Note: the PDK is modified. The flow below ran on IHP SG13G2 with a modified .lib file, in which the cells' delays, pin capacitances and power were randomly rescaled. The results are therefore not those of the original IHP SG13G2. The other PDK files (.lef, .gds, wire RC) are unchanged.

**src/rtl/alu_ctrl_unit.sv**
```systemverilog
// Instruction sequencer driving a clocked alu: fetch/decode/exec/writeback over a synchronous ROM.
// Optional: define CTRL_ILLEGAL_TRAP_EN to halt with err=1 on illegal opcodes (default: execute as NOP).
module alu_ctrl_unit #(
    parameter int N     = 12,
    parameter int PC_W  = 8,
    parameter int INS_W = 16
) (
    input  logic             clk,
    input  logic             rst,
    input  logic             start,
    output logic [PC_W-1:0]  ins_addr,
    input  logic [INS_W-1:0] ins_data,
    output logic [2:0]       alu_op,
    output logic [1:0]       sel_a,
    output logic [1:0]       sel_b,
    output logic [1:0]       wr_sel,
    output logic             wr_en,
    input  logic             z,
    output logic             busy,
    output logic             done,
    output logic             err
);

    typedef enum logic [2:0] {
        IDLE,
        FETCH,
        DECODE,
        EXEC,
        WB,
        HALT
    } state_t;

    if (INS_W != 16 || N < 1) begin : g_bad_cfg
        $error("alu_ctrl_unit: INS_W must be 16 and N positive");
    end

    state_t          state, state_n;
    logic [PC_W-1:0] pc, pc_n;
    logic [14:6]     ir;
    logic            zflag;
    logic [1:0]      sel_a_q, sel_b_q, wr_sel_q;
    logic [3:0]      dec_op;
    logic [PC_W-1:0] dec_target;

    assign dec_op     = ins_data[15:12];
    assign dec_target = ins_data[PC_W-1:0];
    assign ins_addr   = pc;

`ifdef CTRL_ILLEGAL_TRAP_EN
    logic err_q, err_n;
    assign err = err_q;
`else
    assign err = 1'b0;
`endif

    // Only the opcode low bits and register fields of ir are consumed after DECODE.
    always_ff @(posedge clk) begin
        if (rst) begin
            state    <= IDLE;
            pc       <= '0;
            ir       <= '0;
            zflag    <= 1'b0;
            sel_a_q  <= '0;
            sel_b_q  <= '0;
            wr_sel_q <= '0;
`ifdef CTRL_ILLEGAL_TRAP_EN
            err_q    <= 1'b0;
`endif
        end else begin
            state <= state_n;
            pc    <= pc_n;
            if (state == DECODE) begin
                ir <= ins_data[14:6];
            end
            if (state == EXEC) begin
                sel_a_q <= ir[9:8];
                sel_b_q <= ir[7:6];
            end
            if (state == WB) begin
                wr_sel_q <= ir[11:10];
                zflag    <= z;
            end
`ifdef CTRL_ILLEGAL_TRAP_EN
            err_q <= err_n;
`endif
        end
    end

    always_comb begin
        state_n = state;
        pc_n    = pc;
`ifdef CTRL_ILLEGAL_TRAP_EN
        err_n   = err_q;
`endif
        case (state)
            IDLE, HALT: begin
                if (start) begin
                    pc_n    = '0;
                    state_n = FETCH;
`ifdef CTRL_ILLEGAL_TRAP_EN
                    err_n   = 1'b0;
`endif
                end
            end
            FETCH: state_n = DECODE;
            DECODE: begin
                case (dec_op)
                    4'h1, 4'h2, 4'h3, 4'h4: state_n = EXEC;
                    4'h0: begin
                        pc_n    = pc + PC_W'(1);
                        state_n = FETCH;
                    end
                    4'h8: begin
                        pc_n    = dec_target;
                        state_n = FETCH;
                    end
                    4'h9: begin
                        pc_n    = zflag ? dec_target : pc + PC_W'(1);
                        state_n = FETCH;
                    end
                    4'hF: state_n = HALT;
                    default: begin
`ifdef CTRL_ILLEGAL_TRAP_EN
                        state_n = HALT;
                        err_n   = 1'b1;
`else
                        pc_n    = pc + PC_W'(1);
                        state_n = FETCH;
`endif
                    end
                endcase
            end
            EXEC: state_n = WB;
            WB: begin
                pc_n    = pc + PC_W'(1);
                state_n = FETCH;
            end
            default: state_n = IDLE;
        endcase
    end

    // Selects come live from ir in their active state and otherwise show the last issued value.
    always_comb begin
        alu_op = '0;
        sel_a  = sel_a_q;
        sel_b  = sel_b_q;
        wr_sel = wr_sel_q;
        wr_en  = 1'b0;
        busy   = (state != IDLE) && (state != HALT);
        done   = (state == HALT);
        case (state)
            EXEC: begin
                alu_op = ir[14:12];
                sel_a  = ir[9:8];
                sel_b  = ir[7:6];
            end
            WB: begin
                wr_en  = 1'b1;
                wr_sel = ir[11:10];
            end
            default: ;
        endcase
    end

endmodule

```
**config.mk**
```make
export PLATFORM = ihp-sg13g2
export DESIGN_NAME = alu_ctrl_unit
export DESIGN_NICKNAME = d
export VERILOG_FILES = /design/src/rtl/alu_ctrl_unit.sv
export SDC_FILE = /design/constraint.sdc
export NUM_CORES = 1
export LEC_CHECK = 0
export BUFFER_PORTS_ARGS = -buffer_cell sg13g2_buf_4
export CAP_MARGIN = 20
export CORE_ASPECT_RATIO = 1.4
export CORE_UTILIZATION = 35
export CTS_BUF_LIST = sg13g2_buf_16
export DETAILED_ROUTE_END_ITERATION = 6
export LIB_FILES = /design/modified/sg13g2_stdcell_typ_1p20V_25C.lib
export PLACE_DENSITY = 0.57
export SYNTH_ARGS = -nofsm -noshare
export SYNTH_HDL_FRONTEND = slang
export SYNTH_SLANG_ARGS = --single-unit
```
**constraint.sdc**
```tcl
create_clock -name clk -period 1.3 [get_ports clk]
set_input_delay 0.26 -clock clk [delete_from_list [all_inputs] [get_ports clk]]
set_output_delay 0.26 -clock clk [all_outputs]
set_load 0.01 [all_outputs]
```
**ihp-sg13g2_excerpts/config.mk**
```make
# From ihp-sg13g2/config.mk (excerpt)
# A value set with ?= is a default, which the design's own settings replace.
export DONT_USE_CELLS += \
sg13g2_lgcp_1 \
sg13g2_sighold \
sg13g2_slgcp_1 \
sg13g2_dfrbp_2
export IO_PLACER_V ?= Metal2
export IO_PLACER_H ?= Metal3
export CORE_MARGIN ?= 17.5
export PLACE_DENSITY ?= 0.65
export MIN_ROUTING_LAYER    ?= Metal2
export MAX_ROUTING_LAYER    ?= Metal5
```
**ihp-sg13g2_excerpts/tech.lef**
```lef
# From ihp-sg13g2/lef/sg13g2_tech.lef (excerpt)
LAYER Metal1
  TYPE ROUTING ;
  DIRECTION HORIZONTAL ;
  PITCH 0.42 ;
  WIDTH 0.16 ;
END Metal1
LAYER Metal2
  TYPE ROUTING ;
  DIRECTION VERTICAL ;
  PITCH 0.48 ;
  WIDTH 0.20 ;
END Metal2
LAYER Metal3
  TYPE ROUTING ;
  DIRECTION HORIZONTAL ;
  PITCH 0.42 ;
  WIDTH 0.20 ;
END Metal3
LAYER Metal4
  TYPE ROUTING ;
  DIRECTION VERTICAL ;
  PITCH 0.48 ;
  WIDTH 0.20 ;
END Metal4
LAYER Metal5
  TYPE ROUTING ;
  DIRECTION HORIZONTAL ;
  PITCH 0.42 ;
  WIDTH 0.20 ;
END Metal5
# From ihp-sg13g2/lef/sg13g2_stdcell.lef (excerpt)
SITE CoreSite
  CLASS CORE ;
  SIZE 0.48 BY 3.78 ;
END CoreSite
```
**ihp-sg13g2_excerpts/setRC.tcl**
```tcl
# From ihp-sg13g2/setRC.tcl (excerpt)
# kohm/um and pF/um, for estimates until the routed wires are extracted.
set_layer_rc -layer Metal2 -resistance 2.53519E-03 -capacitance 1.69121E-04
set_layer_rc -layer Metal3 -resistance 1.54329E-03 -capacitance 1.82832E-04
set_layer_rc -layer Metal4 -resistance 6.31424E-04 -capacitance 1.66454E-04
set_layer_rc -layer Metal5 -resistance 6.84051E-04 -capacitance 8.57431E-05
set_wire_rc -signal -resistance 2.07259E-03 -capacitance 1.73072E-04
set_wire_rc -clock -resistance 2.48603E-03 -capacitance 1.44812E-04
```
**ihp-sg13g2_excerpts/modified/cells.lib**
```liberty
/* modified .lib (not the original values) */
/* Excerpt of the modified library that the flow read. Cells: for some kinds of gate, the type with
   the most instances after synthesis of run 1. It also covers part of the worst setup path after
   synthesis of run 1. Delay tables are given for some arcs of that path, cut to the rows and
   columns near its slews and loads. Further tables are examples, with their first few index points
   only. Everything else is left out. */
/* /design/modified/sg13g2_stdcell_typ_1p20V_25C.lib (modified) */
library (sg13g2_stdcell_typ_1p20V_25C) {
  delay_model : table_lookup;
  capacitive_load_unit (1,pf);
  leakage_power_unit : "1pW";
  time_unit : "1ns";
  voltage_unit : "1V";
  input_threshold_pct_fall : 50;
  input_threshold_pct_rise : 50;
  nom_voltage : 1.2;
  output_threshold_pct_fall : 50;
  output_threshold_pct_rise : 50;
  slew_lower_threshold_pct_fall : 20;
  slew_lower_threshold_pct_rise : 20;
  slew_upper_threshold_pct_fall : 80;
  slew_upper_threshold_pct_rise : 80;
  power_lut_template (POWER_7x7ds1) {
    variable_1 : input_transition_time;
    variable_2 : total_output_net_capacitance;
  }
  lu_table_template (TIMING_DELAY_7x7ds1) {
    variable_1 : input_net_transition;
    variable_2 : total_output_net_capacitance;
  }
  power_lut_template (passive_POWER_7x1ds1) {
    variable_1 : input_transition_time;
  }
  cell (sg13g2_a21oi_1) {
    area : 9.072;
    cell_leakage_power : 42.3565;
    pin (Y) {
      direction : "output";
      function : "!((A1*A2)+B1)";
      internal_power () {
        related_pin : "B1";
        rise_power (POWER_7x7ds1) {
          index_1 ("0.0186, 0.0966");
          index_2 ("0.001, 0.0234, 0.039");
          values ( \
            "0.00211659, 0.00253889, 0.00249994", \
            "0.00206049, 0.00230401, 0.00234934" \
          );
        }
      }
    }
    pin (A1) {
      direction : "input";
      capacitance : 0.00295364;
    }
    pin (A2) {
      direction : "input";
      capacitance : 0.0029885;
    }
    pin (B1) {
      direction : "input";
      capacitance : 0.00282072;
    }
  }
  cell (sg13g2_a21oi_2) {
    area : 14.5152;
    pin (Y) {
      direction : "output";
      function : "!((A1*A2)+B1)";
      timing () {
        related_pin : "A2";
        timing_sense : negative_unate;
        timing_type : combinational;
        cell_rise (TIMING_DELAY_7x7ds1) {
          index_1 ("0.0186, 0.0966");
          index_2 ("0.001, 0.0468, 0.078");
          values ( \
            "0.0545651, 0.198724, 0.295377", \
            "0.084047, 0.234176, 0.330965" \
          );
        }
      }
    }
    pin (A1) {
      direction : "input";
      capacitance : 0.00569678;
    }
    pin (A2) {
      direction : "input";
      capacitance : 0.00595867;
    }
    pin (B1) {
      direction : "input";
      capacitance : 0.00552731;
    }
  }
  cell (sg13g2_and2_1) {
    area : 9.072;
    cell_leakage_power : 52.2918;
    pin (X) {
      direction : "output";
      function : "(A*B)";
      timing () {
        related_pin : "A";
        timing_sense : positive_unate;
        timing_type : combinational;
        cell_rise (TIMING_DELAY_7x7ds1) {
          index_1 ("0.0186, 0.0966");
          index_2 ("0.001, 0.0234");
          values ( \
            "0.0742532, 0.151292", \
            "0.110306, 0.188434" \
          );
        }
      }
    }
    pin (A) {
      direction : "input";
      capacitance : 0.00180522;
    }
    pin (B) {
      direction : "input";
      capacitance : 0.00180065;
    }
  }
  cell (sg13g2_buf_1) {
    area : 7.2576;
    cell_leakage_power : 68.3965;
    pin (X) {
      direction : "output";
      function : "A";
    }
    pin (A) {
      direction : "input";
      capacitance : 0.00160701;
    }
  }
  cell (sg13g2_buf_16) {
    area : 45.36;
    pin (X) {
      direction : "output";
      function : "A";
      timing () {
        related_pin : "A";
        timing_sense : positive_unate;
        timing_type : combinational;
        cell_rise (TIMING_DELAY_7x7ds1) {
          index_1 ("0.0186, 0.0966");
          index_2 ("0.001, 0.3744, 0.624");
          values ( \
            "0.0811559, 0.188416, 0.252304", \
            "0.135735, 0.244725, 0.308479" \
          );
        }
      }
    }
    pin (A) {
      direction : "input";
      capacitance : 0.0121054;
    }
  }
  cell (sg13g2_dfrbpq_1) {
    area : 48.9888;
    cell_leakage_power : 265.468;
    pin (Q) {
      direction : "output";
      function : "IQ";
      timing () {
        related_pin : "CLK";
        timing_sense : non_unate;
        timing_type : rising_edge;
        cell_rise (TIMING_DELAY_7x7ds1) {
          index_1 ("0.0186, 0.0966");
          index_2 ("0.001, 0.0234");
          values ( \
            "0.223526, 0.316825", \
            "0.277253, 0.371374" \
          );
        }
      }
    }
    pin (CLK) {
      direction : "input";
      capacitance : 0.00274198;
      internal_power () {
        rise_power (passive_POWER_7x1ds1) {
          index_1 ("0.0186, 0.0966, 0.174");
          values ( \
            "0.0079537, 0.00767556, 0.00769457" \
          );
        }
      }
    }
    pin (D) {
      direction : "input";
      capacitance : 0.00140542;
    }
    pin (RESET_B) {
      direction : "input";
      capacitance : 0.00503579;
    }
    ff (IQ,IQN) {
      clear : "RESET_B'";
      clocked_on : "CLK";
      next_state : "D";
    }
  }
  cell (sg13g2_inv_1) {
    area : 5.4432;
    cell_leakage_power : 44.7323;
    pin (Y) {
      direction : "output";
      function : "!(A)";
      timing () {
        related_pin : "A";
        timing_sense : negative_unate;
        timing_type : combinational;
        cell_rise (TIMING_DELAY_7x7ds1) {
          index_1 ("0.0186, 0.0966");
          index_2 ("0.0234, 0.039, 0.0648");
          values ( \
            "0.128194, 0.193487, 0.301268", \
            "0.192342, 0.260236, 0.368366" \
          );
        }
      }
    }
    pin (A) {
      direction : "input";
      capacitance : 0.00209324;
    }
  }
  cell (sg13g2_mux2_1) {
    area : 18.144;
    cell_leakage_power : 128.096;
    pin (X) {
      direction : "output";
      function : "(!S*A0)+(S*A1)";
      timing () {
        related_pin : "A0";
        timing_sense : positive_unate;
        timing_type : combinational;
        cell_rise (TIMING_DELAY_7x7ds1) {
          index_1 ("0.0186, 0.0966, 0.174");
          index_2 ("0.001, 0.0234");
          values ( \
            "0.110423, 0.209128", \
            "0.16006, 0.25923", \
            "0.193837, 0.294255" \
          );
        }
      }
    }
    pin (A0) {
      direction : "input";
      capacitance : 0.00239127;
    }
    pin (A1) {
      direction : "input";
      capacitance : 0.00248076;
    }
    pin (S) {
      direction : "input";
      capacitance : 0.00434327;
    }
  }
  cell (sg13g2_nand2_1) {
    area : 7.2576;
    cell_leakage_power : 36.5605;
    pin (Y) {
      direction : "output";
      function : "!(A*B)";
      internal_power () {
        related_pin : "B";
        rise_power (POWER_7x7ds1) {
          index_1 ("0.0186, 0.0966, 0.174");
          index_2 ("0.001, 0.0234");
          values ( \
            "0.00187979, 0.00202197", \
            "0.00173278, 0.00189078", \
            "0.00184489, 0.00183136" \
          );
        }
      }
    }
    pin (A) {
      direction : "input";
      capacitance : 0.00230874;
    }
    pin (B) {
      direction : "input";
      capacitance : 0.0023825;
    }
  }
  cell (sg13g2_nand3b_1) {
    area : 12.7008;
    pin (Y) {
      direction : "output";
      function : "!(!A_N*B*C)";
      timing () {
        related_pin : "C";
        timing_sense : negative_unate;
        timing_type : combinational;
        cell_fall (TIMING_DELAY_7x7ds1) {
          index_1 ("0.0186, 0.0966");
          index_2 ("0.001, 0.0234, 0.039");
          values ( \
            "0.0620417, 0.2022, 0.298212", \
            "0.0877784, 0.23376, 0.330286" \
          );
        }
      }
    }
    pin (A_N) {
      direction : "input";
      capacitance : 0.00177805;
    }
    pin (B) {
      direction : "input";
      capacitance : 0.00237847;
    }
    pin (C) {
      direction : "input";
      capacitance : 0.00239187;
    }
  }
  cell (sg13g2_nor2b_1) {
    area : 9.072;
    cell_leakage_power : 92.4832;
    pin (Y) {
      direction : "output";
      function : "!(A+!B_N)";
      timing () {
        related_pin : "A";
        timing_sense : negative_unate;
        timing_type : combinational;
        cell_rise (TIMING_DELAY_7x7ds1) {
          index_1 ("0.0186, 0.0966");
          index_2 ("0.001, 0.0234, 0.039");
          values ( \
            "0.052983, 0.252132, 0.387384", \
            "0.0873812, 0.30504, 0.440464" \
          );
        }
      }
    }
    pin (A) {
      direction : "input";
      capacitance : 0.00230955;
    }
    pin (B_N) {
      direction : "input";
      capacitance : 0.00179008;
    }
  }
  cell (sg13g2_o21ai_1) {
    area : 9.072;
    cell_leakage_power : 58.2544;
    pin (Y) {
      direction : "output";
      function : "!((A1+A2)*B1)";
      timing () {
        related_pin : "A1";
        timing_sense : negative_unate;
        timing_type : combinational;
        cell_rise (TIMING_DELAY_7x7ds1) {
          index_1 ("0.0186, 0.0966, 0.174");
          index_2 ("0.001, 0.0234");
          values ( \
            "0.0634994, 0.212446", \
            "0.0905809, 0.24323", \
            "0.10819, 0.269577" \
          );
        }
      }
    }
    pin (A1) {
      direction : "input";
      capacitance : 0.00259609;
    }
    pin (A2) {
      direction : "input";
      capacitance : 0.00257226;
    }
    pin (B1) {
      direction : "input";
      capacitance : 0.00247142;
    }
  }
  cell (sg13g2_or2_1) {
    area : 9.072;
    cell_leakage_power : 66.6391;
    pin (X) {
      direction : "output";
      function : "(A+B)";
    }
    pin (A) {
      direction : "input";
      capacitance : 0.00214781;
    }
    pin (B) {
      direction : "input";
      capacitance : 0.00199849;
    }
  }
  cell (sg13g2_or3_1) {
    area : 12.7008;
    pin (X) {
      direction : "output";
      function : "(A+B+C)";
      timing () {
        related_pin : "B";
        timing_sense : positive_unate;
        timing_type : combinational;
        cell_fall (TIMING_DELAY_7x7ds1) {
          index_1 ("0.0186, 0.0966, 0.174");
          index_2 ("0.001, 0.0234");
          values ( \
            "0.169101, 0.268084", \
            "0.206279, 0.305616", \
            "0.233863, 0.335288" \
          );
        }
      }
    }
    pin (A) {
      direction : "input";
      capacitance : 0.00225698;
    }
    pin (B) {
      direction : "input";
      capacitance : 0.00219904;
    }
    pin (C) {
      direction : "input";
      capacitance : 0.00209068;
    }
  }
  cell (sg13g2_tiehi) {
    area : 7.2576;
    cell_leakage_power : 28.4524;
    pin (L_HI) {
      direction : "output";
      function : "1";
    }
  }
  cell (sg13g2_xnor2_1) {
    area : 14.5152;
    cell_leakage_power : 97.3835;
    pin (Y) {
      direction : "output";
      function : "!(A^B)";
      timing () {
        related_pin : "A";
        timing_sense : non_unate;
        timing_type : combinational;
        cell_rise (TIMING_DELAY_7x7ds1) {
          index_1 ("0.0186, 0.0966");
          index_2 ("0.001, 0.0234, 0.039");
          values ( \
            "0.0913854, 0.313177, 0.464263", \
            "0.137656, 0.367219, 0.518917" \
          );
        }
      }
    }
    pin (A) {
      direction : "input";
      capacitance : 0.00404769;
    }
    pin (B) {
      direction : "input";
      capacitance : 0.00366358;
    }
  }
}
```
(results with the modified .lib)
Yosys cells after proc, flatten, opt, wreduce, memory -nomap -nowiden
Index checks and enable logic that the tools add are counted.

storage, ports and cells
  output and inout port bits = 21
  input port bits = 20
  word-level logic and storage cells = 43
  register bits after elaboration = 27

operators by class
  equal/unequal tests = 15
  multiplexer cells = 12
  add/sub/neg operators = 1
  reduce and logical (&&, ||, !) cells = 8

operators by type and width
  operator                                                               count
  8-bit one-hot mux with 3 select lines                                  2
  8-bit 2-to-1 mux                                                       2
  3-bit one-hot mux with 5 select lines                                  1
  4-bit equality test, second input constant                             3
  8-bit by 1-bit adder with 8-bit output, second input constant          1
  4-bit by 2-bit equality test with 1-bit output, second input constant  2
  3-bit by 2-bit equality test with 1-bit output, second input constant  2
  3-bit equality test, second input constant                             2
  2-bit 2-to-1 mux                                                       3
  3-bit 2-to-1 mux                                                       2
  3-bit one-hot mux with 2 select lines                                  1
  3-bit nonzero test                                                     2
  5-bit OR reduction                                                     1
  4-bit by 1-bit equality test with 1-bit output, second input constant  1
  4-bit by 3-bit equality test with 1-bit output, second input constant  1
  2-bit inequality test, second input constant                           2
  4-bit OR reduction                                                     1
  3-bit by 1-bit equality test with 1-bit output, second input constant  1
  3-bit zero test                                                        1
  3-bit inequality test, second input constant                           1
  3-bit AND reduction                                                    1
  2-bit OR reduction                                                     1
  1-bit logical AND                                                      1
  1-bit 2-to-1 mux                                                       1

Longest topological paths before layout
Gate-level depths: netlist of run 1.

  depth after elaboration = 4
  gate-level depth with buffers = 8
  mapped depth without buffers = 7

Worst setup path before layout of run 1
No wires, ideal clock.

  path kind = flip-flop to flip-flop
  start point = register state[2]
  end point = register pc[7] (netlist: ins_addr[7])
  library setup time = 184 ps
  stages on the path, launching flop included = 9
  buffers on the path = 2
  clock period less this slack = 1406 ps
  required time = 1116 ps
  path slack = -106 ps
  arrival = 1222 ps
  cell sequence = dfrbpq_1 > buf_16 > nand3b_1 > buf_2 > inv_1 > a21oi_2 > or3_1 > a21o_1 > a21oi_2

on the way
  cells in the longest elaborated chain, start to end = 4
  elaborated cells on any way between the ends = 10
  classes of those cells = 5 x eq/ne; 1 x mux; 4 x reduce/logical

ends and longest elaborated chain
  item                                                                                 line  text
  start, declared                                                                      37    state_t state, state_n;
  start signal, assigned                                                               70    state <= state_n;
  3-bit equality test / 3-bit zero test (equally long branches)                        95    case (state)
  2-bit OR reduction                                                                   95
  2-bit inequality test (no source line) / 3-bit nonzero test (equally long branches)  --
  3-bit AND reduction (no source line)                                                 --
  end signal, assigned                                                                 71    pc <= pc_n;
  end, declared                                                                        38    logic [PC_W-1:0] pc, pc_n;

Parallel ways exist; a longest one is shown, timed or not.
A chain may end at the register's enable or synchronous reset.

Worst setup path in the final report of run 1
  start point = register state[1]
  end point = output sel_a[0]

on the way
  cells in the longest elaborated chain, start to end = 2

ends and longest elaborated chain
  item                                            line  text
  3-bit by 2-bit equality test with 1-bit output  151   case (state)
  2-bit 2-to-1 mux                                --
  end, declared                                   14    output logic [1:0] sel_a,

Every way passes these cells.

The excerpt's cells in the synthesized netlist of run 1
instances and area
  library cell                   count  area (um2)
  dfrbpq_1                       27     1322.7
  nand2_1                        25     181.4
  a21oi_1                        19     172.4
  nor2b_1                        11     99.8
  mux2_1                         9      163.3
  and2_1                         8      72.6
  o21ai_1                        8      72.6
  buf_1                          5      36.3
  inv_1                          5      27.2
  a21oi_2                        4      58.1
  xnor2_1                        4      58.1
  or2_1                          4      36.3
  or3_1                          2      25.4
  buf_16                         1      45.4
  nand3b_1                       1      12.7
  tiehi                          1      7.3
  types not in the excerpt (18)  45     502.4
  all cells                      179    2893.7

Cell delays on the worst setup path before layout of run 1
No wires, ideal clock.

start of the path
  path kind = flip-flop to flip-flop
  clock arrival at the launching flip-flop = 0.0000 ns

arc by arc
  library cell  timing arc  transitions   slew at the input (ns)  load (pF)  arc delay (ns)
  dfrbpq_1      CLK -> Q    rise -> rise  0.0000                  0.0123     0.2577
  buf_16        A -> X      rise -> rise  0.0866                  0.0227     0.1351
  nand3b_1      C -> Y      rise -> fall  0.0332                  0.0018     0.0721
  buf_2         A -> X      fall -> fall  0.0493                  0.0154     0.1374
  inv_1         A -> Y      fall -> rise  0.0542                  0.0240     0.1602
  a21oi_2       B1 -> Y     rise -> fall  0.1625                  0.0072     0.0662
  or3_1         B -> X      fall -> fall  0.0598                  0.0027     0.1963
  a21o_1        A2 -> X     fall -> fall  0.0449                  0.0059     0.1339
  a21oi_2       A2 -> Y     fall -> rise  0.0386                  0.0014     0.0634

at the end point
  arrival = 1.2222 ns
  required time = 1.1161 ns
  path slack = -0.1061 ns

(results with the modified .lib)
==> results of run 1 <==
power by group through the flow:
| stage | sequential [mW] | clock [mW] | combinational [mW] |
|---|---|---|---|
| after floorplan | 0.846 | 0 | 0.103 |
| after global placement | 0.845 | 0 | 0.182 |
| after detailed placement | 0.845 | 0 | 0.183 |
| after CTS | 0.836 | 0.808 | 0.218 |
| after global routing | 0.838 | 0.834 | 0.267 |
| final | 0.836 | 0.788 | 0.241 |
path summary, 6_finish.rpt:
check                           cells after the start  slack, ns             startpoint                     to
worst max-delay path                                5      -0.27  state[1]$_SDFFE_PP0P_               sel_a[0]
worst min-delay path                                3       0.28            ins_data[9]     ir[9]$_SDFFE_PP0P_
worst max register to register                     10      -0.20  state[1]$_SDFFE_PP0P_  state[2]$_SDFFE_PP0P_
worst min register to register                      2       0.40    ir[12]$_SDFFE_PP0P_    ir[12]$_SDFFE_PP0P_
through the flow:
stage	setup slack [ns]	power, mW	util (%)	area (sq um)	hold slack (ns)
after floorplan	-0.0423	0.949	-	3090	0.364
after global placement	-0.204	1.03	47.3	3820	0.378
after detailed placement	-0.218	1.03	47.3	3820	0.384
after CTS	-0.248	1.86	55.8	4510	0.269
after global routing	-0.366	1.94	57.5	4640	0.272
final	-0.267	1.87	57.5	4640	0.283
worst min-delay path, delay by kind of cell:
kind / cells / cell delay, ns
AND/OR/NAND/NOR: 1 / 0.04
AO/OA/AOI/OAI: 1 / 0.05
buffers and inverters: 1 / 0.08
layer usage:
metal   track usage, %  vias to the layer above  routed length, um
Metal1               -                      861                  -
Metal4               0                        2                188
Metal2            16.7                      614               3760
Metal5               0                        -                  5
Metal3            7.65                       31               2360
cell families after synthesis:
kind of cell / synth area share, %
AO/OA/AOI/OAI: 14.2
XOR/XNOR: 2.01
buffers and inverters: 7.09
flip-flops: 45.7
multiplexers: 5.64
other: 0.502
AND/OR/NAND/NOR: 24.9
synthesized netlist by cell type, types with 2 or more instances:
cell,number
a21oi_1,19
a21oi_2,4
a221oi_1,2
a22oi_1,6
and2_1,8
and4_1,2
buf_1,5
buf_2,2
buf_8,3
dfrbpq_1,27
inv_1,5
mux2_1,9
nand2_1,25
nand2b_1,4
nand3_1,4
nand4_1,2
nor2_1,7
nor2_2,2
nor2b_1,11
nor2b_2,2
nor3_1,3
o21ai_1,8
or2_1,4
or3_1,2
xnor2_1,4
cell usage in the layout, fill, tap and decap left out, types with 2 or more instances in the layout:
master	instances
buf_1	53
buf_4	28
tiehi	27
dfrbpq_1	25
buf_8	18
a21oi_2	17
nand2_1	15
nand2_2	10
mux2_1	9
nor2b_1	8
o21ai_1	8
and2_1	7
inv_1	7
nor2_1	7
buf_16	7
a21oi_1	6
a22oi_1	6
nor2b_2	5
buf_2	5
xnor2_1	4
nand2b_1	4
nand3_1	4
or2_1	4
and4_1	2
nor2_2	2
nand4_1	2
a221oi_1	2
nor3_2	2
or3_1	2
nor3_1	2
dfrbpq_2	2
final cells by class:
cell class              count  area [sq um]  area share [%]
multi-input cells         133          1480            31.8
repair buffers            106          1350            29.1
flip-flops and latches     27          1330            28.6
clock buffers               5           227            4.88
tie cells                  28           203            4.38
inverters                   6          39.9           0.860
clock inverters             3          16.3           0.352
flip-flops by register name, summed over array words and instances, names as in the netlist:
name / count
wr_sel_q: 2
zflag: 1
sel_b_q: 2
ir: 9
state: 3
sel_a_q: 2
ins_addr: 8
repair_timing:
item                                    in CTS  in global routing
endpoints found under the setup margin      32                 37
gates resized for setup                     47                 19
setup buffers                               18                  7
pin swaps                                   22                 10
==> impl_metrics.tcl, run 1 <==
set metrics [dict create \
    place_congestion 0.493 \
    first_pass_iters 4 \
    pwr-share-seq_pct 44.8 \
    p_int_mw 1.52 \
    drv_fanout 0 \
    path_class "reg2out" \
    worstSetupStartpointType "register" \
    clk_pin_slew_ns 0.03 \
    outcome "complete, but fails checks" \
    portBuffers 39 \
    netSwitchingPower_mw 0.341 \
    ys.flop_type "dfrbpq_1" \
    setup-violations-final 36 \
    violations "negative setup slack" \
    cts_htree_levels 2 \
    tns_ns -4.84 \
    die_x_um 112 \
    yosysTopAreaCell "dfrbpq_1" \
    end_kind "output port" \
    cts_inserted_buffers 5 \
    route.detailed.drc 0 \
    synth_cells 179 \
    tritoncts "done" \
    place_hpwl_mm 4.79 \
    synth.top_cells.by_area "dfrbpq_1 (46%), nand2_1 (6.3%), a21oi_1 (6.0%)" \
    slowest_delay_ns 0.27 \
    avgRoutedWirePerCell_um 20.5 \
    grt-ovfl-total 0 \
    clk_path_buf_depth 2 \
    power_frac_comb_pct 12.9 \
    grt_usage_pct 5.79 \
    power_density_nw_per_um2 402 \
    yosysWarnings 1 \
    wl_mm 6.31 \
    grt_max_degree 9 \
    ios 41 \
    drtIter0Drc 93 \
    avgSynthCellArea_sq_um 16.2 \
    critPathMaxFanout 4 \
    clkPwrFrac_pct 42.2 \
    drv_cap 0 \
    dp.cells 278 \
    vias_per_cell 4.90 \
    slew_viol_final 0 \
    ys_ff_latch 27 \
    rsz0062_at_grt "true" \
    fillers 447 \
    nNetsFinal 327 \
    diodes 0 \
    cts_root_buffer "buf_16" \
    path_cells "nor2b_2 > buf_2 > nand2_2 > mux2_1 > buf_8" \
    start_util_pct 35.8 \
    die-area_sq_um 15900 \
    via_count 1508 \
    antenna_found_initial 0 \
    cts.sinks 27 \
    syn_to_final_growth_pct 60.4 \
    yosysTopAreaCellShare_pct 45.7 \
    slowest_stage "dfrbpq_1" \
    clk_latency_ns 0.19 \
    die_h_um 143 \
    grt_pass1_vias 1612 \
    postRouteAntennaNets 0 \
    max_freq_mhz 638 \
    drive_above_1_share_pct 32.5 \
    critical_path_arrival_ns 1.31 \
    fin_cells 308 \
    num_rows 28 \
    syn-cell-area_sq_um 2890 \
    leakagePower_nw 130 \
    taps 0 \
    fin_crit_sh_pct 121 \
    ir_drop_mv 3.31 \
    fin_skew_ns 0.00300 \
    tightest_slew_ns 0.318 \
    yosysSeqAreaShare_pct 45.7 \
    fin_crit_ns 1.57 \
    core_sq_um 8080 \
    hold_buffers 0 \
    hold_violations 0 \
    synth.distinct_cells 34 \
    path_delay_family "simple AND/OR/NAND/NOR gates" \
    setup_ws_ns -0.267 \
    slew_headroom_pct 87.3 \
    hold_path_class "in2reg" \
    worst_ep_required_time_ns 1.04 \
    p_sw_share_pct 18.3 \
    grt_pass1_wl_mm 10.1 \
    critPathBufInv 2 \
]
No activity file was read; power rests on OpenSTA's default activity.
==> run 2, diff against run 1 <==
--- a/config.mk
+++ b/config.mk
@@ -5,6 +5,7 @@
 export SDC_FILE = /design/constraint.sdc
 export NUM_CORES = 1
 export LEC_CHECK = 0
+export ABC_AREA = 1
 export BUFFER_PORTS_ARGS = -buffer_cell sg13g2_buf_4
 export CAP_MARGIN = 20
 export CORE_ASPECT_RATIO = 1.4
(results with the modified .lib)
==> run 2 against run 1 <==
The flow still finishes with violations (negative setup slack). Global-route usage rose by 0.11 points. Largest cell class unchanged. Critical path type unchanged. First-iteration DRC count decreased by 15%. Critical endpoint is now wr_sel[0]. Combinational power up 50%. Setup slack gained 0.11 ns.
==> impl_metrics.tcl, run 2 <==
set metrics [dict create \
    ys.flop_type "dfrbpq_1" \
    end_kind "output port" \
    grt-ovfl-total 0 \
    vias_per_cell 4.74 \
    first_pass_iters 4 \
    slew_headroom_pct 88.3 \
    largest_register_ffs 9 \
    place_hpwl_mm 4.93 \
    wl_metal4_um 65 \
    taps 0 \
    netlist_top_cells_count "nand2_1 (54), inv_1 (38), a21oi_1 (30), dfrbpq_1 (27), o21ai_1 (22)" \
    critPathBufInv 5 \
    tns_ns -2.33 \
    mostFrequentLayoutCells "buf_1 (37), nand2_1 (31), buf_4 (31)" \
    yosysTopAreaCellShare_pct 44.9 \
    rsz0062_at_grt "true" \
    slowest_stage "dfrbpq_2" \
    avgSynthCellArea_sq_um 13.3 \
    critical_path_arrival_ns 1.19 \
    cts.sinks 27 \
    power_mw 2.02 \
    yosysSeqAreaShare_pct 44.9 \
    cts_inserted_buffers 5 \
    fin_crit_ns 1.45 \
    wl_metal2_mm 3.98 \
    ys_ff_latch 27 \
    fin_cells 341 \
    die_h_um 144 \
    grt_pass1_wl_mm 10.4 \
    max_freq_mhz 688 \
    fin_skew_ns 0.00301 \
    worstSetupStartpointType "register" \
    metal3_length_mm 2.30 \
    die_x_um 113 \
    regMostFlops "ir" \
    wl_mm 6.35 \
    cts_root_buffer "buf_16" \
    outcome "complete, but fails checks" \
    yosysTopAreaCell "dfrbpq_1" \
    leakagePower_nw 129 \
    avgRoutedWirePerCell_um 18.6 \
    final_common_cell "buf_1" \
    postRouteAntennaNets 0 \
    yosysWarnings 1 \
    cts_htree_levels 2 \
    drtIter0Drc 79 \
    hold_violations 0 \
    drv_cap 0 \
    clk_pin_slew_ns 0.04 \
    die-area_sq_um 16200 \
    place_congestion 0.486 \
    setup-violations-final 24 \
    core_sq_um 8180 \
    portBuffers 39 \
    syn-cell-area_sq_um 2950 \
    path_cells "inv_4 > buf_8 > nand2_2 > nor2_2 > inv_2 > buf_8 > nand2_2 > nand2_2 > buf_8" \
    start_util_pct 36.0 \
    synth_most_common_cell "nand2_1" \
    route.detailed.drc 0 \
    diodes 0 \
    synth.distinct_cells 20 \
    path_delay_family "buffers and inverters" \
    ios 41 \
    via_count 1617 \
    grt_usage_pct 5.90 \
    fin_crit_sh_pct 112 \
    placed_cell_area_sq_um 3820 \
    drive_above_1_share_pct 35.2 \
    antenna_found_initial 0 \
    slew_viol_final 0 \
    design_area_sq_um 4660 \
    dp.cells 312 \
    grt_max_degree 9 \
    tritoncts "done" \
    worst_ep_required_time_ns 1.04 \
    num_rows 28 \
    violations "negative setup slack" \
    fillers 492 \
    path_class "reg2out" \
    synth_cells 222 \
    critPathMaxFanout 3 \
    setup_ws_ns -0.154 \
    final_util_pct 57.0 \
    drv_fanout 0 \
    tightest_slew_ns 0.294 \
    clk_path_buf_depth 2 \
    syn_to_final_growth_pct 58.2 \
    power_density_nw_per_um2 434 \
    synth.top_cells.by_area "dfrbpq_1 (45%), nand2_1 (13%), a21oi_1 (9.2%)" \
    slowest_delay_ns 0.27 \
    hold_path_class "in2reg" \
    clk_latency_ns 0.20 \
    grt_pass1_vias 1748 \
    nNetsFinal 362 \
    ir_drop_mv 7.13 \
]
run 2: kinds of logic after synthesis:
group                  Yosys count  share of synthesized area (%)
other                            2                          0.493
flip-flops                      27                           44.9
XOR/XNOR                         1                          0.493
AO/OA/AOI/OAI                   52                           16.0
buffers and inverters           50                           12.8
AND/OR/NAND/NOR                 90                           25.3
run 2: layout make-up:
cell class	instances	area, sq um	area share (%)
multi-input cells	143	1360	29.1
flip-flops and latches	27	1330	28.5
repair buffers	95	1260	27.1
inverters	42	283	6.07
clock buffers	5	227	4.87
tie cells	28	203	4.36
clock inverters	1	5.44	0.117
run 2: power breakdown:
| part | internal, mW | switching, mW | total (mW) |
|---|---|---|---|
| Combinational | 0.201 | 0.161 | 0.362 |
| Sequential | 0.864 | 0.0254 | 0.889 |
| Clock | 0.556 | 0.218 | 0.774 |
run 2: worst paths after layout:
| kind | end | slack [ns] | startpoint | cells past startpoint |
|---|---|---|---|---|
| hold reg to reg | sel_a_q[0]$_SDFF_PP0_ | 0.40 | sel_a_q[0]$_SDFF_PP0_ | 2 |
| setup / recovery | wr_sel[0] | -0.15 | state[0]$_SDFFE_PP0P_ | 9 |
| setup reg to reg | ins_addr[0]$_SDFFE_PP0P_ | -0.13 | state[0]$_SDFFE_PP0P_ | 10 |
| hold / removal | wr_sel_q[1]$_SDFF_PP0_ | 0.26 | rst | 2 |
run 2: through the flow:
| stage | worst slack (ns) | hold WS (ns) |
|---|---|---|
| 4_1_cts | -0.169 | 0.248 |
| 6_report | -0.154 | 0.259 |
| 2_1_floorplan | 0.105 | 0.368 |
| 3_5_place_dp | -0.0687 | 0.380 |
| 5_1_grt | -0.252 | 0.254 |
| 3_3_place_gp | -0.0619 | 0.376 |
run 2: per-layer routing:
metal	vias to the layer above	GRT usage, %	part of all wire [%]
Metal5	-	0	0
Metal4	0	0	1.0
Metal1	935	-	-
Metal2	671	17.1	63
Metal3	11	7.69	36
run 2: timing repair:
item,CTS,global route
pin swaps,18,10
endpoints found under the setup margin,19,32
setup buffers,22,4
resized for setup,58,27
hold buffers,0,0
hold endpoints to repair,0,0
==> run 3, diff against run 2 <==
--- a/config.mk
+++ b/config.mk
@@ -9,11 +9,12 @@
 export BUFFER_PORTS_ARGS = -buffer_cell sg13g2_buf_4
 export CAP_MARGIN = 20
 export CORE_ASPECT_RATIO = 1.4
+export CORE_MARGIN = 30
 export CORE_UTILIZATION = 35
 export CTS_BUF_LIST = sg13g2_buf_16
 export DETAILED_ROUTE_END_ITERATION = 6
 export LIB_FILES = /design/modified/sg13g2_stdcell_typ_1p20V_25C.lib
-export PLACE_DENSITY = 0.57
+export SKIP_LAST_GASP = 1
 export SYNTH_ARGS = -nofsm -noshare
 export SYNTH_HDL_FRONTEND = slang
 export SYNTH_SLANG_ARGS = --single-unit
(results with the modified .lib)
==> run 3 against run 2 <==
The run still ends with negative setup slack unresolved. Count of clock-buffer cells in the layout did not move. Via count grew 4.1%. Highest routed layer unchanged. First-iteration DRC count grew 38%. Utilization fell by 1.4 points. Worst hold slack improved by 0.012 ns. Sequential share of layout area is 0.74 points higher.
==> impl_metrics.tcl, run 3 (synthesis gave the netlist of run 2 again) <==
set metrics [dict create \
    outcome "complete, but fails checks" \
    violations "negative setup slack" \
    setup-violations-final 19 \
    cts_root_buffer "buf_16" \
    cts.sinks 27 \
    rsz0062_at_grt "true" \
    drv_cap 0 \
    r2r_cells 10 \
    fin_crit_sh_pct 111 \
    portBuffers 39 \
    syn_to_final_growth_pct 54.4 \
    critPathMaxFanout 3 \
    wl_mm 7.15 \
    grt_usage_pct 4.02 \
    grt_pass1_vias 1605 \
    cts_htree_levels 2 \
    place_hpwl_mm 5.46 \
    grt_pass1_wl_mm 10.5 \
    holdWs_ns 0.271 \
    first_pass_iters 4 \
    drive_above_1_share_pct 32.6 \
    mostFrequentLayoutCells "inv_1 (33), buf_1 (33), nand2_1 (31)" \
    fin_skew_ns 0.00154 \
    num_rows 28 \
    clk_pin_slew_ns 0.03 \
    ios 41 \
    dp.cells 313 \
    r2r-end "ins_addr[3]$_SDFFE_PP0P_" \
    tritoncts "done" \
    route.detailed.drc 0 \
    clk_path_buf_depth 2 \
    vias_per_cell 5.08 \
    min_from "rst" \
    ir_drop_mv 4.17 \
    metal3_length_mm 2.56 \
    die_h_um 169 \
    setup_ws_ns -0.143 \
    drv_fanout 0 \
    hold_path_depth 2 \
    taps 0 \
    slew_headroom_pct 90.6 \
    fin_crit_ns 1.44 \
    diodes 0 \
    grt_max_degree 9 \
    slew_viol_final 0 \
    cts_inserted_buffers 5 \
    place_congestion 0.503 \
    max_freq_mhz 693 \
    tightest_slew_ns 0.236 \
    drtIter0Drc 109 \
    clk_latency_ns 0.19 \
    worst_ep_required_time_ns 1.04 \
    die-area_sq_um 23200 \
    end_kind "output port" \
    power_density_nw_per_um2 440 \
    critical_path_arrival_ns 1.18 \
    path_class "reg2out" \
    largest_register_ffs 9 \
    wl_metal4_um 309 \
    hold_violations 0 \
    worstSetupStartpointType "register" \
    reg2reg_from "state[2]$_SDFFE_PP0P_" \
    nNetsFinal 352 \
    core_sq_um 8180 \
    wl_metal2_mm 4.28 \
    post-place-ws_ns -0.131 \
    fin_cells 331 \
    power_mw 2.00 \
    via_count 1683 \
    rrSetupSlack_ns -0.12 \
    start_util_pct 36.0 \
    avgRoutedWirePerCell_um 21.6 \
    antenna_found_initial 0 \
    worstHoldEndpoint "wr_sel_q[1]$_SDFF_PP0_" \
    postRouteAntennaNets 0 \
    highest_layer "Metal4" \
    hold_path_class "in2reg" \
    die_x_um 138 \
    final_util_pct 55.6 \
    grt-ovfl-total 0 \
    leakagePower_nw 134 \
    regMostFlops "ir" \
]
## run 3: cell count changes in the layout (fill, tap and decap cells not counted), moves of 3 or more
cell / change
buf_4: -3
inv_2: -7
buf_1: -4
inv_1: +6
buf_2: -3
## run 3: critical path, stage by stage, from the launching register on
cell	delay, ns
dfrbpq_2	0.29
inv_4	0.04
buf_1	0.10
nand2_2	0.06
nor2_2	0.14
buf_8	0.17
nand2_2	0.05
nand2_2	0.04
buf_8	0.11
## run 3: area by class of cell
type / count / area, sq um
Sequential cell: 27 / 1330
Tie cell: 28 / 203
Multi-Input combinational cell: 143 / 1350
Clock buffer: 5 / 227
Timing Repair Buffer: 85 / 1160
Inverter: 42 / 276
Fill cell: 468 / 3630
Clock inverter: 1 / 5.44
## run 3: worst max-delay path by stage
stage,startpoint,to,cells after the start
global placement,state[0]$_SDFFE_PP0P_,ins_addr[3]$_SDFFE_PP0P_,10
floorplan,state[0]$_SDFFE_PP0P_,ins_addr[0]$_SDFFE_PP0P_,9
global route,state[2]$_SDFFE_PP0P_,sel_b[1],7
CTS,state[0]$_SDFFE_PP0P_,wr_sel[0],8
detailed placement,state[0]$_SDFFE_PP0P_,ins_addr[3]$_SDFFE_PP0P_,10
finish,state[0]$_SDFFE_PP0P_,wr_sel[0],8
## run 3: power breakdown
group	internal, mW	total (mW)	switching, mW
logic	0.183	0.346	0.162
registers	0.864	0.893	0.0284
clock network	0.556	0.765	0.209
## run 3: routing by layer
| layer | GRT usage [%] | up-vias |
|---|---|---|
| Metal5 | 0 | - |
| Metal4 | 0 | 0 |
| Metal3 | 5.40 | 46 |
| Metal2 | 11.4 | 718 |
| Metal1 | - | 919 |
## run 3: through the flow
stage | instance area (sq um) | TNS (ns)
2_1_floorplan | 3140 | 0
3_3_place_gp | 3830 | -0.610
3_5_place_dp | 3830 | -1.03
4_1_cts | 4380 | -1.31
5_1_grt | 4550 | -3.74
6_report | 4550 | -2.00
## run 3: timing repair
item / in CTS / in global routing
cloned: 0 / 0
resized for setup: 42 / 32
setup buffers: 18 / 2
pin swaps: 5 / 16
hold buffers: 0 / 0
setup endpoints to repair: 24 / 28
